**src/rtl/mem_arbiter.sv**
```systemverilog
// mem_arbiter
//   Shares one single-port synchronous RAM between the CPU memory port
//   (requester 0) and the JTAG debug master (requester 1). One access is
//   granted per cycle under round-robin priority. The debug master can lock
//   the CPU out entirely. Read data arrives from the RAM one cycle after the
//   access and is steered back to whichever master issued the read. A
//   saturating counter records how many cycles both masters asked at once.
//
// Ports
//   CLK, RESET          clock and asynchronous active-high reset
//   REQn/WEn/ADDRn/BEn/WDATAn   request and payload from master n (held until GNTn)
//   GNTn                combinational grant to master n
//   RVALIDn/RDATAn      read return to master n (RDATA holds when not valid)
//   LOCK1               debug lock, keeps the CPU from being granted
//   RAM_*               strobe, write, address, byte enables and data to phy_mem
//   RAM_RDATA           read data from phy_mem, one cycle after a read strobe
//   CONFLICT_CNT/CNT_CLR  saturating contention counter and its sync clear

module mem_arbiter #(
  parameter int AW = 13,
  parameter int CW = 16
) (
  input  logic          CLK,
  input  logic          RESET,

  input  logic          REQ0,
  input  logic          WE0,
  input  logic [AW-1:0] ADDR0,
  input  logic [3:0]    BE0,
  input  logic [31:0]   WDATA0,
  output logic          GNT0,
  output logic          RVALID0,
  output logic [31:0]   RDATA0,

  input  logic          REQ1,
  input  logic          WE1,
  input  logic [AW-1:0] ADDR1,
  input  logic [3:0]    BE1,
  input  logic [31:0]   WDATA1,
  output logic          GNT1,
  output logic          RVALID1,
  output logic [31:0]   RDATA1,

  input  logic          LOCK1,

  output logic          RAM_EN,
  output logic          RAM_WE,
  output logic [AW-1:0] RAM_ADDR,
  output logic [3:0]    RAM_BE,
  output logic [31:0]   RAM_WDATA,
  input  logic [31:0]   RAM_RDATA,

  output logic [CW-1:0] CONFLICT_CNT,
  input  logic          CNT_CLR
);

  // Identifies a requester, used both for the round-robin pointer and for
  // the owner of an in-flight read.
  typedef enum logic {
    REQ_CPU = 1'b0,
    REQ_DBG = 1'b1
  } owner_e;

  localparam logic [CW-1:0] CntMax = {CW{1'b1}};

  owner_e        ptr_q,       ptr_d;
  logic          pendValid_q, pendValid_d;
  owner_e        pendOwner_q, pendOwner_d;
  logic [31:0]   rdata0_q,    rdata0_d;
  logic [31:0]   rdata1_q,    rdata1_d;
  logic [CW-1:0] cnt_q,       cnt_d;

  logic eligible0;
  logic eligible1;
  logic grant0;
  logic grant1;
  logic winnerWe;
  logic rvalid0;
  logic rvalid1;

  // Arbitration. The CPU is only a candidate while the debug lock is low;
  // the debug master is always a candidate. With a single candidate it wins
  // outright, with two the round-robin pointer decides, so the grants are
  // mutually exclusive by construction.
  always_comb begin
    eligible0 = REQ0 & ~LOCK1;
    eligible1 = REQ1;
    grant0    = eligible0 & (~eligible1 | (ptr_q == REQ_CPU));
    grant1    = eligible1 & (~eligible0 | (ptr_q == REQ_DBG));
  end

  assign GNT0 = grant0;
  assign GNT1 = grant1;

  // RAM request mux. The payload is taken straight from the winning master
  // (it is held stable until granted, so nothing is registered here). Byte
  // enables are zeroed on reads so the RAM never sees a stray write mask.
  always_comb begin
    RAM_EN    = 1'b0;
    RAM_WE    = 1'b0;
    RAM_ADDR  = '0;
    RAM_BE    = 4'b0000;
    RAM_WDATA = 32'h0;
    winnerWe  = 1'b0;
    if (grant0) begin
      RAM_EN    = 1'b1;
      RAM_WE    = WE0;
      RAM_ADDR  = ADDR0;
      RAM_BE    = WE0 ? BE0 : 4'b0000;
      RAM_WDATA = WDATA0;
      winnerWe  = WE0;
    end else if (grant1) begin
      RAM_EN    = 1'b1;
      RAM_WE    = WE1;
      RAM_ADDR  = ADDR1;
      RAM_BE    = WE1 ? BE1 : 4'b0000;
      RAM_WDATA = WDATA1;
      winnerWe  = WE1;
    end
  end

  // Next-state logic. The pointer hands priority to whichever master lost
  // this cycle and only moves on a grant, so a lock that starves the CPU
  // does not by itself shift priority. A granted read arms the pending
  // register with its owner; it drains by itself one cycle later, while the
  // next grant proceeds, which keeps throughput at one access per cycle.
  always_comb begin
    ptr_d       = ptr_q;
    pendValid_d = 1'b0;
    pendOwner_d = pendOwner_q;
    rdata0_d    = rdata0_q;
    rdata1_d    = rdata1_q;
    cnt_d       = cnt_q;

    if (grant0) begin
      ptr_d = REQ_DBG;
    end else if (grant1) begin
      ptr_d = REQ_CPU;
    end

    if ((grant0 | grant1) & ~winnerWe) begin
      pendValid_d = 1'b1;
      pendOwner_d = grant1 ? REQ_DBG : REQ_CPU;
    end

    if (rvalid0) begin
      rdata0_d = RAM_RDATA;
    end
    if (rvalid1) begin
      rdata1_d = RAM_RDATA;
    end

    // Clear wins over a simultaneous conflict; contention is judged on the
    // raw requests so cycles the lock hides from the CPU still count.
    if (CNT_CLR) begin
      cnt_d = '0;
    end else if (REQ0 & REQ1 & (cnt_q != CntMax)) begin
      cnt_d = cnt_q + 1'b1;
    end
  end

  // State registers. Reset drops any in-flight read so no RVALID can appear
  // for an access issued before reset.
  always_ff @(posedge CLK or posedge RESET) begin
    if (RESET) begin
      ptr_q       <= REQ_CPU;
      pendValid_q <= 1'b0;
      pendOwner_q <= REQ_CPU;
      rdata0_q    <= 32'h0;
      rdata1_q    <= 32'h0;
      cnt_q       <= '0;
    end else begin
      ptr_q       <= ptr_d;
      pendValid_q <= pendValid_d;
      pendOwner_q <= pendOwner_d;
      rdata0_q    <= rdata0_d;
      rdata1_q    <= rdata1_d;
      cnt_q       <= cnt_d;
    end
  end

  // Read return. The RAM data is passed through during the return cycle and
  // captured so the master keeps seeing it afterwards; the other master's
  // data register is left untouched.
  always_comb begin
    rvalid0 = pendValid_q & (pendOwner_q == REQ_CPU);
    rvalid1 = pendValid_q & (pendOwner_q == REQ_DBG);
  end

  assign RVALID0      = rvalid0;
  assign RVALID1      = rvalid1;
  assign RDATA0       = rvalid0 ? RAM_RDATA : rdata0_q;
  assign RDATA1       = rvalid1 ? RAM_RDATA : rdata1_q;
  assign CONFLICT_CNT = cnt_q;

endmodule

```
**config.mk**
```make
export PLATFORM = ihp-sg13g2
export DESIGN_NAME = mem_arbiter
export DESIGN_NICKNAME = d
export VERILOG_FILES = /design/src/rtl/mem_arbiter.sv
export SDC_FILE = /design/constraint.sdc
export NUM_CORES = 1
export LEC_CHECK = 0
export BUFFER_PORTS_ARGS = -buffer_cell sg13g2_buf_2
export CORE_MARGIN = 20
export CORE_UTILIZATION = 50
export CTS_BUF_LIST = sg13g2_buf_8
export DETAILED_ROUTE_END_ITERATION = 16
export PLACE_DENSITY = 0.92
export SKIP_LAST_GASP = 1
export SLEW_MARGIN = 15
export SYNTH_ARGS = -nofsm -noshare
export SYNTH_HDL_FRONTEND = slang
export SYNTH_SLANG_ARGS = --single-unit
```
**constraint.sdc**
```tcl
create_clock -name CLK -period 4.5 [get_ports CLK]
set_input_delay 0.45 -clock CLK [delete_from_list [all_inputs] [get_ports CLK]]
set_output_delay 0.45 -clock CLK [all_outputs]
set_load 0.05 [all_outputs]
```
==> results of run 1 <==
==> registers in the layout, indices dropped and copies added (netlist names) <==
register / flops
rdata1_q: 32
rdata0_q: 32
ptr_q: 1
pendOwner_q: 1
pendValid_q: 1
CONFLICT_CNT: 16
==> through the flow <==
stage          utilization, %  instances
3_5_place_dp            70.45        708
6_report                73.74        738
4_1_cts                 73.74        738
2_1_floorplan               -        421
3_3_place_gp            70.45        708
5_1_grt                 73.74        738
==> Yosys cell counts <==
cell,number,area [um2]
nor3_1,5,45.36
or4_2,1,16.33
nand2_1,12,87.09
and2_1,5,45.36
or2_1,1,9.072
and3_1,3,38.10
nand4_1,8,87.09
o21ai_1,63,571.5
dfrbpq_1,83,4066
nor2b_1,4,36.29
mux2_1,69,1252
nor2_1,10,72.58
nor4_1,1,10.89
and4_1,3,43.55
nand3_1,50,453.6
nor4_2,1,21.77
buf_1,29,210.5
a21oi_1,12,108.9
nand2b_1,2,18.14
buf_2,1,9.072
inv_1,57,310.3
or4_1,1,14.52
==> layout make-up <==
type,instances,area (um2)
sequential,83,4066
fill,593,3767
multi-input combinational,251,2932
timing repair buffer,317,2796
clock buffer,17,401.0
inverter,57,310.3
clock inverter,13,70.76
==> logic make-up after synthesis <==
family | count (synthesis) | synth area share [%]
AOI/OAI and AO/OA | 75 | 9.038
buffers and inverters | 87 | 7.038
DFF | 83 | 54.01
muxes | 69 | 16.63
and+or+nand+nor | 107 | 13.28
==> metal layers <==
| layer | vias up | routed length (um) | global-route usage (%) |
|---|---|---|---|
| Metal5 | - | 0 | 0 |
| Metal4 | 0 | 728 | 0.2601 |
| Metal3 | 151 | 11800 | 20.01 |
| Metal2 | 2047 | 11320 | 28.58 |
| Metal1 | 2134 | - | - |
==> path summary, 6_finish.rpt <==
kind / startpoint / end / slack, ps / cells past startpoint
max reg2reg: pendOwner_q / rdata0_q[3] / 2720 / 6
min in group asynchronous: RESET / rdata0_q[13] / 550 / 2
max in group asynchronous: RESET / rdata1_q[31] / 3160 / 5
max: REQ1 / RAM_ADDR[0] / 2000 / 11
min: rdata0_q[12] / rdata0_q[12] / 320 / 1
min reg2reg: rdata0_q[12] / rdata0_q[12] / 320 / 1
==> power by group <==
| part | internal [mW] | switching (mW) |
|---|---|---|
| sequential | 1.26 | 0.0468 |
| clock | 0.284 | 0.195 |
| combinational | 0.277 | 0.626 |
| total | 1.82 | 0.868 |
==> out/qor.yml, run 1 <==
antenna_found_initial: 0
pwr_density_cell_nw_per_um2: 254.2
cp_num_buf_inv: 8
portBuffers: 272
cts_hold_buffers: 0
min_period_over_period_pct: 55.53
cts_tree: "done"
worst_slack_ps: 2001
syn_area_um2: 7528
coreArea_um2: 14340
outcome: "finished, violations left"
io_pins: 273
grt_max_degree: 17
worstSetupStartpointType: "input port"
layout-drive-gt1-share_pct: 39.57
layout_common_cells: "buf_2 (273), dfrbpq_1 (83), inv_1 (70), mux2_1 (69), o21ai_1 (63)"
critPathMaxFanout: 8
drv_cap: 0
areaGrowthSynthToFinish_pct: 40.49
path_delay_family: "buffers and inverters"
gp_congestion: 0.6627
die_h_um: 162.7
track_usage_pct: 11.96
drc: 0
cp_data_required_time_ps: 4050
synth_cell_type_count: 22
violations: "max-fanout violations"
cpMostUsedCell: "buf_1"
grt_pass1_vias: 4416
rsz0062_at_grt: "false"
cts_buffers: 17
critPathKind: "in -> out"
final_max_slew_viol_count: 0
vias: 4332
dr.pass1.iters: 4
syn_inst: 421
ys_seq_area_share_pct: 54.01
grt_pass1_wl_mm: 34.60
path_cells: "buf_2, inv_1, o21ai_1, buf_1, buf_1, buf_1, buf_1, buf_1, nand3_1, o21ai_1, buf_2"
cts.sinks: 83
max_slew_margin_pct: 87.60
max_freq_ghz: 0.4002
finalSetupViolations: 0
h-tree-depth: 4
grt_overflow: 0
whs_ps: 317.4
dieArea_um2: 26470
clk_latency_ps: 220
antennaDiodeCount: 0
drv_fanout: 1
ys_seq_elements: 83
critical_path_arrival_ps: 2050
finalCriticalPeriod_ps: 2499
post-place-ws_ps: 2027
dpl-instance-area_um2: 10100
power_mw: 2.688
syn_area_per_cell_um2: 17.88
initial_core_util_pct: 52.49
routedWlPerCell_um: 32.32
cts_setup_buffers: 0
final_area_um2: 10580
clk_pin_slew_ps: 30
ant_nets: 0
routed_via_density: 5.870
clockRootBuffer: "buf_8"
die_w_um: 162.7
syn-num-nets: 559
yosysWarnings: 1
min_path_type: "reg -> reg"
nNetsFinal: 865
max-vdd-ir-drop_mv: 3.648
p_leak_nw: 327.9
dp_hpwl_mm: 19.41
rows: 31
cts_max_path_buffers: 2
tightest_slew_ps: 310.9
ctsResizeCount: 0
timing.final.hold_violations: 0
cp_slowest_stage_delay_ps: 210
n_tap_cell: 0
setup_tns_ps: 0
drt_iter0_drc: 261
final_common_cell: "buf_2"
wirelength_mm: 23.85
skew_ps: 4.764
cp-end-kind: "primary output"
crit_slowest_cell: "o21ai_1"
No activity file was read; power rests on OpenSTA's default activity.
==> inputs of run 2 (changes only) <==
Settings changed: ABC_AREA set to 1, CORE_UTILIZATION 50 to 47, PLACE_DENSITY 0.92 to 0.87.
Clock period 4.5 ns to 2.38 ns, I/O delays scaled along.
==> out/qor.yml, run 2 <==
max-vdd-ir-drop_mv: 13.19
io_pins: 273
drc: 0
cts_tree: "done"
drv_cap: 0
syn_area_per_cell_um2: 14.04
synth_commonest_cells: "inv_1 (103), nand2_1 (101), dfrbpq_1 (83)"
layout-drive-gt1-share_pct: 36.60
clockRootBuffer: "buf_8"
antenna_found_initial: 0
cpMostUsedCell: "nand2_2"
p_int_mw: 3.218
ant_nets: 0
path_cells: "nand2_2, nor3_2, nand4_1, nor3_2, nand4_1, nor3_2, nand3_1, nand2_2, buf_1, nand2_2, buf_1, nand2_2, nand2_2"
coreArea_um2: 15870
crit_slowest_cell: "nand4_1"
portBuffers: 272
grt_pass1_vias: 4594
max_freq_ghz: 0.4542
final_common_cell: "buf_2"
p_leak_nw: 394.3
synth_cell_type_count: 18
final_max_slew_viol_count: 0
worstSetupStartpointType: "flip-flop"
synth_ff_type: "dfrbpq_1"
nNetsFinal: 1004
drt_iter0_drc: 313
outcome: "finished, violations left"
vias: 4716
syn-num-nets: 685
grt_max_degree: 17
cp_slowest_stage_delay_ps: 270
pwr_density_cell_nw_per_um2: 437.8
cts_max_path_buffers: 2
p_switching_mw: 1.516
grt_overflow: 0
clk_pin_slew_ps: 30
finalCriticalPeriod_ps: 2202
drv_fanout: 1
sw_frac_of_total_pct: 32.02
clk_latency_ps: 230
timing.final.hold_violations: 0
wirelength_mm: 23.32
yosys.cell_count.top_type: "inv_1"
cp_data_required_time_ps: 2490
yosysWarnings: 1
synthTopCellsByArea: "dfrbpq_1 (53%), o21ai_1 (9.7%), nand2_1 (9.5%)"
hp-start: "CNT_CLR"
wl_metal3_mm: 11.33
pwr-share-seq_pct: 49.8
cts_buffers: 17
initial_core_util_pct: 48.40
gp_congestion: 0.6955
cts.sinks: 83
yosysTopAreaCell: "dfrbpq_1"
rr_startpoint: "CONFLICT_CNT[0]"
p_comb_share_pct: 31.2
final_area_um2: 10820
dp_hpwl_mm: 19.93
rows: 33
r2r_setup_slack_ps: 180
skew_ps: 1.873
max_slew_margin_pct: 86.98
finalSetupViolations: 0
fillCellCount: 776
hold-path-endpoint: "CONFLICT_CNT[15]"
n_tap_cell: 0
cp_num_buf_inv: 2
critical_path_arrival_ps: 2310
dpl-instance-area_um2: 10330
clkPwrFrac_pct: 19.1
regArea_um2: 4066
path_delay_family: "simple AND/OR/NAND/NOR gates"
multi_input_area_um2: 2820
dieArea_um2: 28170
setup_tns_ps: 0
dr.pass1.iters: 5
min_path_type: "in -> reg"
reg2reg_depth: 13
syn_area_um2: 7680
antennaDiodeCount: 0
metal2Wirelength_mm: 11.09
ys_seq_elements: 83
layout_common_cells: "buf_2 (277), inv_1 (116), nand2_1 (101), dfrbpq_1 (83), o21ai_1 (82)"
holdPathStages: 2
track_usage_pct: 11.06
grt_pass1_wl_mm: 34.52
routedWlPerCell_um: 26.59
routed_via_density: 5.377
route.metal4.wl_um: 890
die_h_um: 167.8
critPathKind: "reg -> reg"
min_period_over_period_pct: 92.50
synth_top_cell_area_share_pct: 52.94
critPathMaxFanout: 6
h-tree-depth: 4
areaGrowthSynthToFinish_pct: 40.82
ys_seq_area_share_pct: 52.94
syn_inst: 547
die_w_um: 167.8
violations: "max-fanout violations"
r2r_end: "CONFLICT_CNT[2]"
cp-end-kind: "flip-flop"
rsz0062_at_grt: "false"
tightest_slew_ps: 326.3
cts_hold_buffers: 0
## run 2: per-stage QoR
stage / util [%] / hold WS [ps] / cells / setup WS [ps] / total power [mW]
after floorplan: - / 301.3 / 547 / 496.1 / 3.333
after global placement: 65.10 / 283.4 / 845 / 428.6 / 3.805
after detailed placement: 65.10 / 289.2 / 845 / 238.8 / 3.851
after CTS: 68.07 / 189.2 / 875 / 222.6 / 4.762
after global routing: 68.16 / 195.3 / 877 / 14.19 / 4.908
final: 68.16 / 195.9 / 877 / 178.5 / 4.735
## run 2: final cells by class
cell class | instances | share of cell area [%]
Timing Repair Buffer | 329 | 26.79
Multi-Input combinational cell | 332 | 26.07
Clock inverter | 13 | 0.6543
Sequential cell | 83 | 37.59
Inverter | 103 | 5.184
Clock buffer | 17 | 3.707
## run 2: routing by layer
metal,up-vias,part of all wire [%],global-route usage [%]
Metal4,8,3.8,0.1132
Metal1,2411,-,-
Metal5,-,0.051,0
Metal2,2139,48,26.90
Metal3,158,49,18.24
## run 2: logic make-up (layout without fill, tap and decap cells)
family                 after synthesis  count (layout)  synth area share (%)
AND/OR/NAND/NOR                    214             214                 22.61
buffers and inverters              132             462                 10.35
AO/OA/AOI/OAI                      117             117                 13.87
flip-flops                          83              83                 52.94
multiplexers                         1               1                0.2362
## run 2: what timing repair did
item / CTS / global route
setup buffers: 0 / 2
gates resized for setup: 0 / 0
setup endpoints to repair: 0 / 4
## run 2: worst max path at each step
stage | startpoint | to | slack (ps) | cells after the start
after global routing | CONFLICT_CNT[0] | CONFLICT_CNT[6] | 10 | 13
after floorplan | RESET | CONFLICT_CNT[0] | 500 | 1
after detailed placement | CONFLICT_CNT[0] | CONFLICT_CNT[6] | 240 | 13
after CTS | CONFLICT_CNT[0] | CONFLICT_CNT[2] | 220 | 13
final | CONFLICT_CNT[0] | CONFLICT_CNT[2] | 180 | 13
after global placement | CONFLICT_CNT[0] | CONFLICT_CNT[5] | 430 | 13
## run 2: power groups by stage
stage	Combinational, mW	Clock (mW)	Sequential, mW
6_report	1.48	0.902	2.36
5_1_grt	1.56	0.968	2.38
4_1_cts	1.48	0.920	2.36
3_5_place_dp	1.48	0	2.37
3_3_place_gp	1.45	0	2.36
2_1_floorplan	0.964	0	2.37
==> inputs of run 3 (changes only) <==
Settings changed: CTS_BUF_LIST sg13g2_buf_8 to sg13g2_buf_4 sg13g2_buf_8.
==> out/qor.yml, run 3 (synthesis results as in run 2) <==
outcome: "finished, violations left"
violations: "max-fanout violations"
gp_congestion: 0.6955
p_int_mw: 3.203
io_pins: 273
metal2Wirelength_mm: 11.17
finalCriticalPeriod_ps: 2207
cts_max_path_buffers: 2
dp_hpwl_mm: 19.93
sw_frac_of_total_pct: 32.14
layout_common_cells: "buf_2 (277), inv_1 (116), nand2_1 (101), dfrbpq_1 (83), o21ai_1 (82)"
regArea_um2: 4066
n_tap_cell: 0
whs_ps: 85.69
initial_core_util_pct: 48.40
timing.final.hold_violations: 0
h-tree-depth: 4
p_comb_share_pct: 31.3
wl_metal3_mm: 11.35
min_period_over_period_pct: 92.74
track_usage_pct: 11.06
reg2reg_depth: 13
p_switching_mw: 1.517
rows: 33
areaGrowthSynthToFinish_pct: 40.70
antennaDiodeCount: 0
ant_nets: 0
final_max_slew_viol_count: 0
drt_iter0_drc: 324
clk_latency_ps: 340
routed_via_density: 5.356
grt_pass1_wl_mm: 34.52
routedWlPerCell_um: 26.60
grt_overflow: 0
path_cells: "nand2_2, nor3_2, nand4_1, nor3_2, nand4_1, nor3_2, nand3_1, nand2_2, buf_1, nand2_2, buf_1, nand2_2, nand2_2"
clockRootBuffer: "buf_4"
worstSetupStartpointType: "flip-flop"
fillCellCount: 776
cts_hold_buffers: 0
drc: 0
holdPathStages: 2
wirelength_mm: 23.33
rsz0062_at_grt: "false"
cp_slowest_stage_delay_ps: 270
finalSetupViolations: 0
cp_num_buf_inv: 2
p_leak_nw: 394.8
dieArea_um2: 28170
cpMostUsedCell: "nand2_2"
max-vdd-ir-drop_mv: 13.20
critPathKind: "reg -> reg"
coreArea_um2: 15870
die_w_um: 167.8
nNetsFinal: 1004
portBuffers: 272
die_h_um: 167.8
dr.pass1.iters: 4
crit_slowest_cell: "nand4_1"
setup_tns_ps: 0
grt_pass1_vias: 4594
clkPwrFrac_pct: 18.9
pwr_density_cell_nw_per_um2: 436.9
r2r_end: "CONFLICT_CNT[2]"
tightest_slew_ps: 327.9
drv_fanout: 1
grt_max_degree: 17
max_slew_margin_pct: 86.92
cts_tree: "done"
hp-start: "CNT_CLR"
rr_startpoint: "CONFLICT_CNT[0]"
final_common_cell: "buf_2"
critPathMaxFanout: 6
route.metal4.wl_um: 813
cts_buffers: 17
max_freq_ghz: 0.4531
cts.sinks: 83
multi_input_area_um2: 2820
critical_path_arrival_ps: 2430
antenna_found_initial: 0
r2r_setup_slack_ps: 170
min_path_type: "in -> reg"
drv_cap: 0
pwr-share-seq_pct: 49.9
hold-path-endpoint: "CONFLICT_CNT[15]"
cp-end-kind: "flip-flop"
clk_pin_slew_ps: 40
skew_ps: 1.938
cp_data_required_time_ps: 2600
path_delay_family: "simple AND/OR/NAND/NOR gates"
vias: 4697
layout-drive-gt1-share_pct: 36.60
-- run 3: changes by cell type in the layout (fill, tap and decap cells not counted) --
cell | previous run | this run
buf_4 | 1 | 2
buf_8 | 17 | 16
-- run 3: per-stage QoR --
stage	cells	util, %	setup WS [ps]	instance area (um2)	power [mW]
final	877	68.11	172.8	10810	4.721
after global routing	877	68.11	13.22	10810	4.895
after CTS	875	68.02	221.5	10790	4.747
after detailed placement	845	65.10	238.8	10330	3.851
after global placement	845	65.10	428.6	10330	3.805
after floorplan	547	-	496.1	7680	3.333
-- run 3: area by class of cell --
type / instances / area share [%]
clock buffers: 17 / 3.627
flip-flops and latches: 83 / 37.63
multi-input cells: 332 / 26.09
inverters: 103 / 5.188
repair buffers: 329 / 26.81
clock inverters: 13 / 0.6548
-- run 3: what timing repair did --
action	in CTS	in global routing
setup endpoints to repair	0	5
resized for setup	0	0
setup buffers	0	2
-- run 3: worst max path at each step --
stage          slack [ps]         endpoint  depth (start not counted)            start
2_1_floorplan         500  CONFLICT_CNT[0]                          1            RESET
3_3_place_gp          430  CONFLICT_CNT[5]                         13  CONFLICT_CNT[0]
3_5_place_dp          240  CONFLICT_CNT[6]                         13  CONFLICT_CNT[0]
4_1_cts               220  CONFLICT_CNT[2]                         13  CONFLICT_CNT[0]
5_1_grt                10  CONFLICT_CNT[6]                         13  CONFLICT_CNT[0]
6_report              170  CONFLICT_CNT[2]                         13  CONFLICT_CNT[0]
-- run 3: routing by layer --
layer / vias to the layer above / share of wire (%) / global-route usage, %
Metal2: 2143 / 48 / 26.90
Metal5: - / 0 / 0
Metal1: 2411 / - / -
Metal4: 0 / 3.5 / 0.1132
Metal3: 143 / 49 / 18.24
-- run 3: power groups by stage --
stage / registers [mW] / clock network, mW / logic, mW
after floorplan: 2.37 / 0 / 0.964
after global placement: 2.36 / 0 / 1.45
after detailed placement: 2.37 / 0 / 1.48
after CTS: 2.36 / 0.907 / 1.48
after global routing: 2.37 / 0.958 / 1.56
final: 2.35 / 0.890 / 1.48
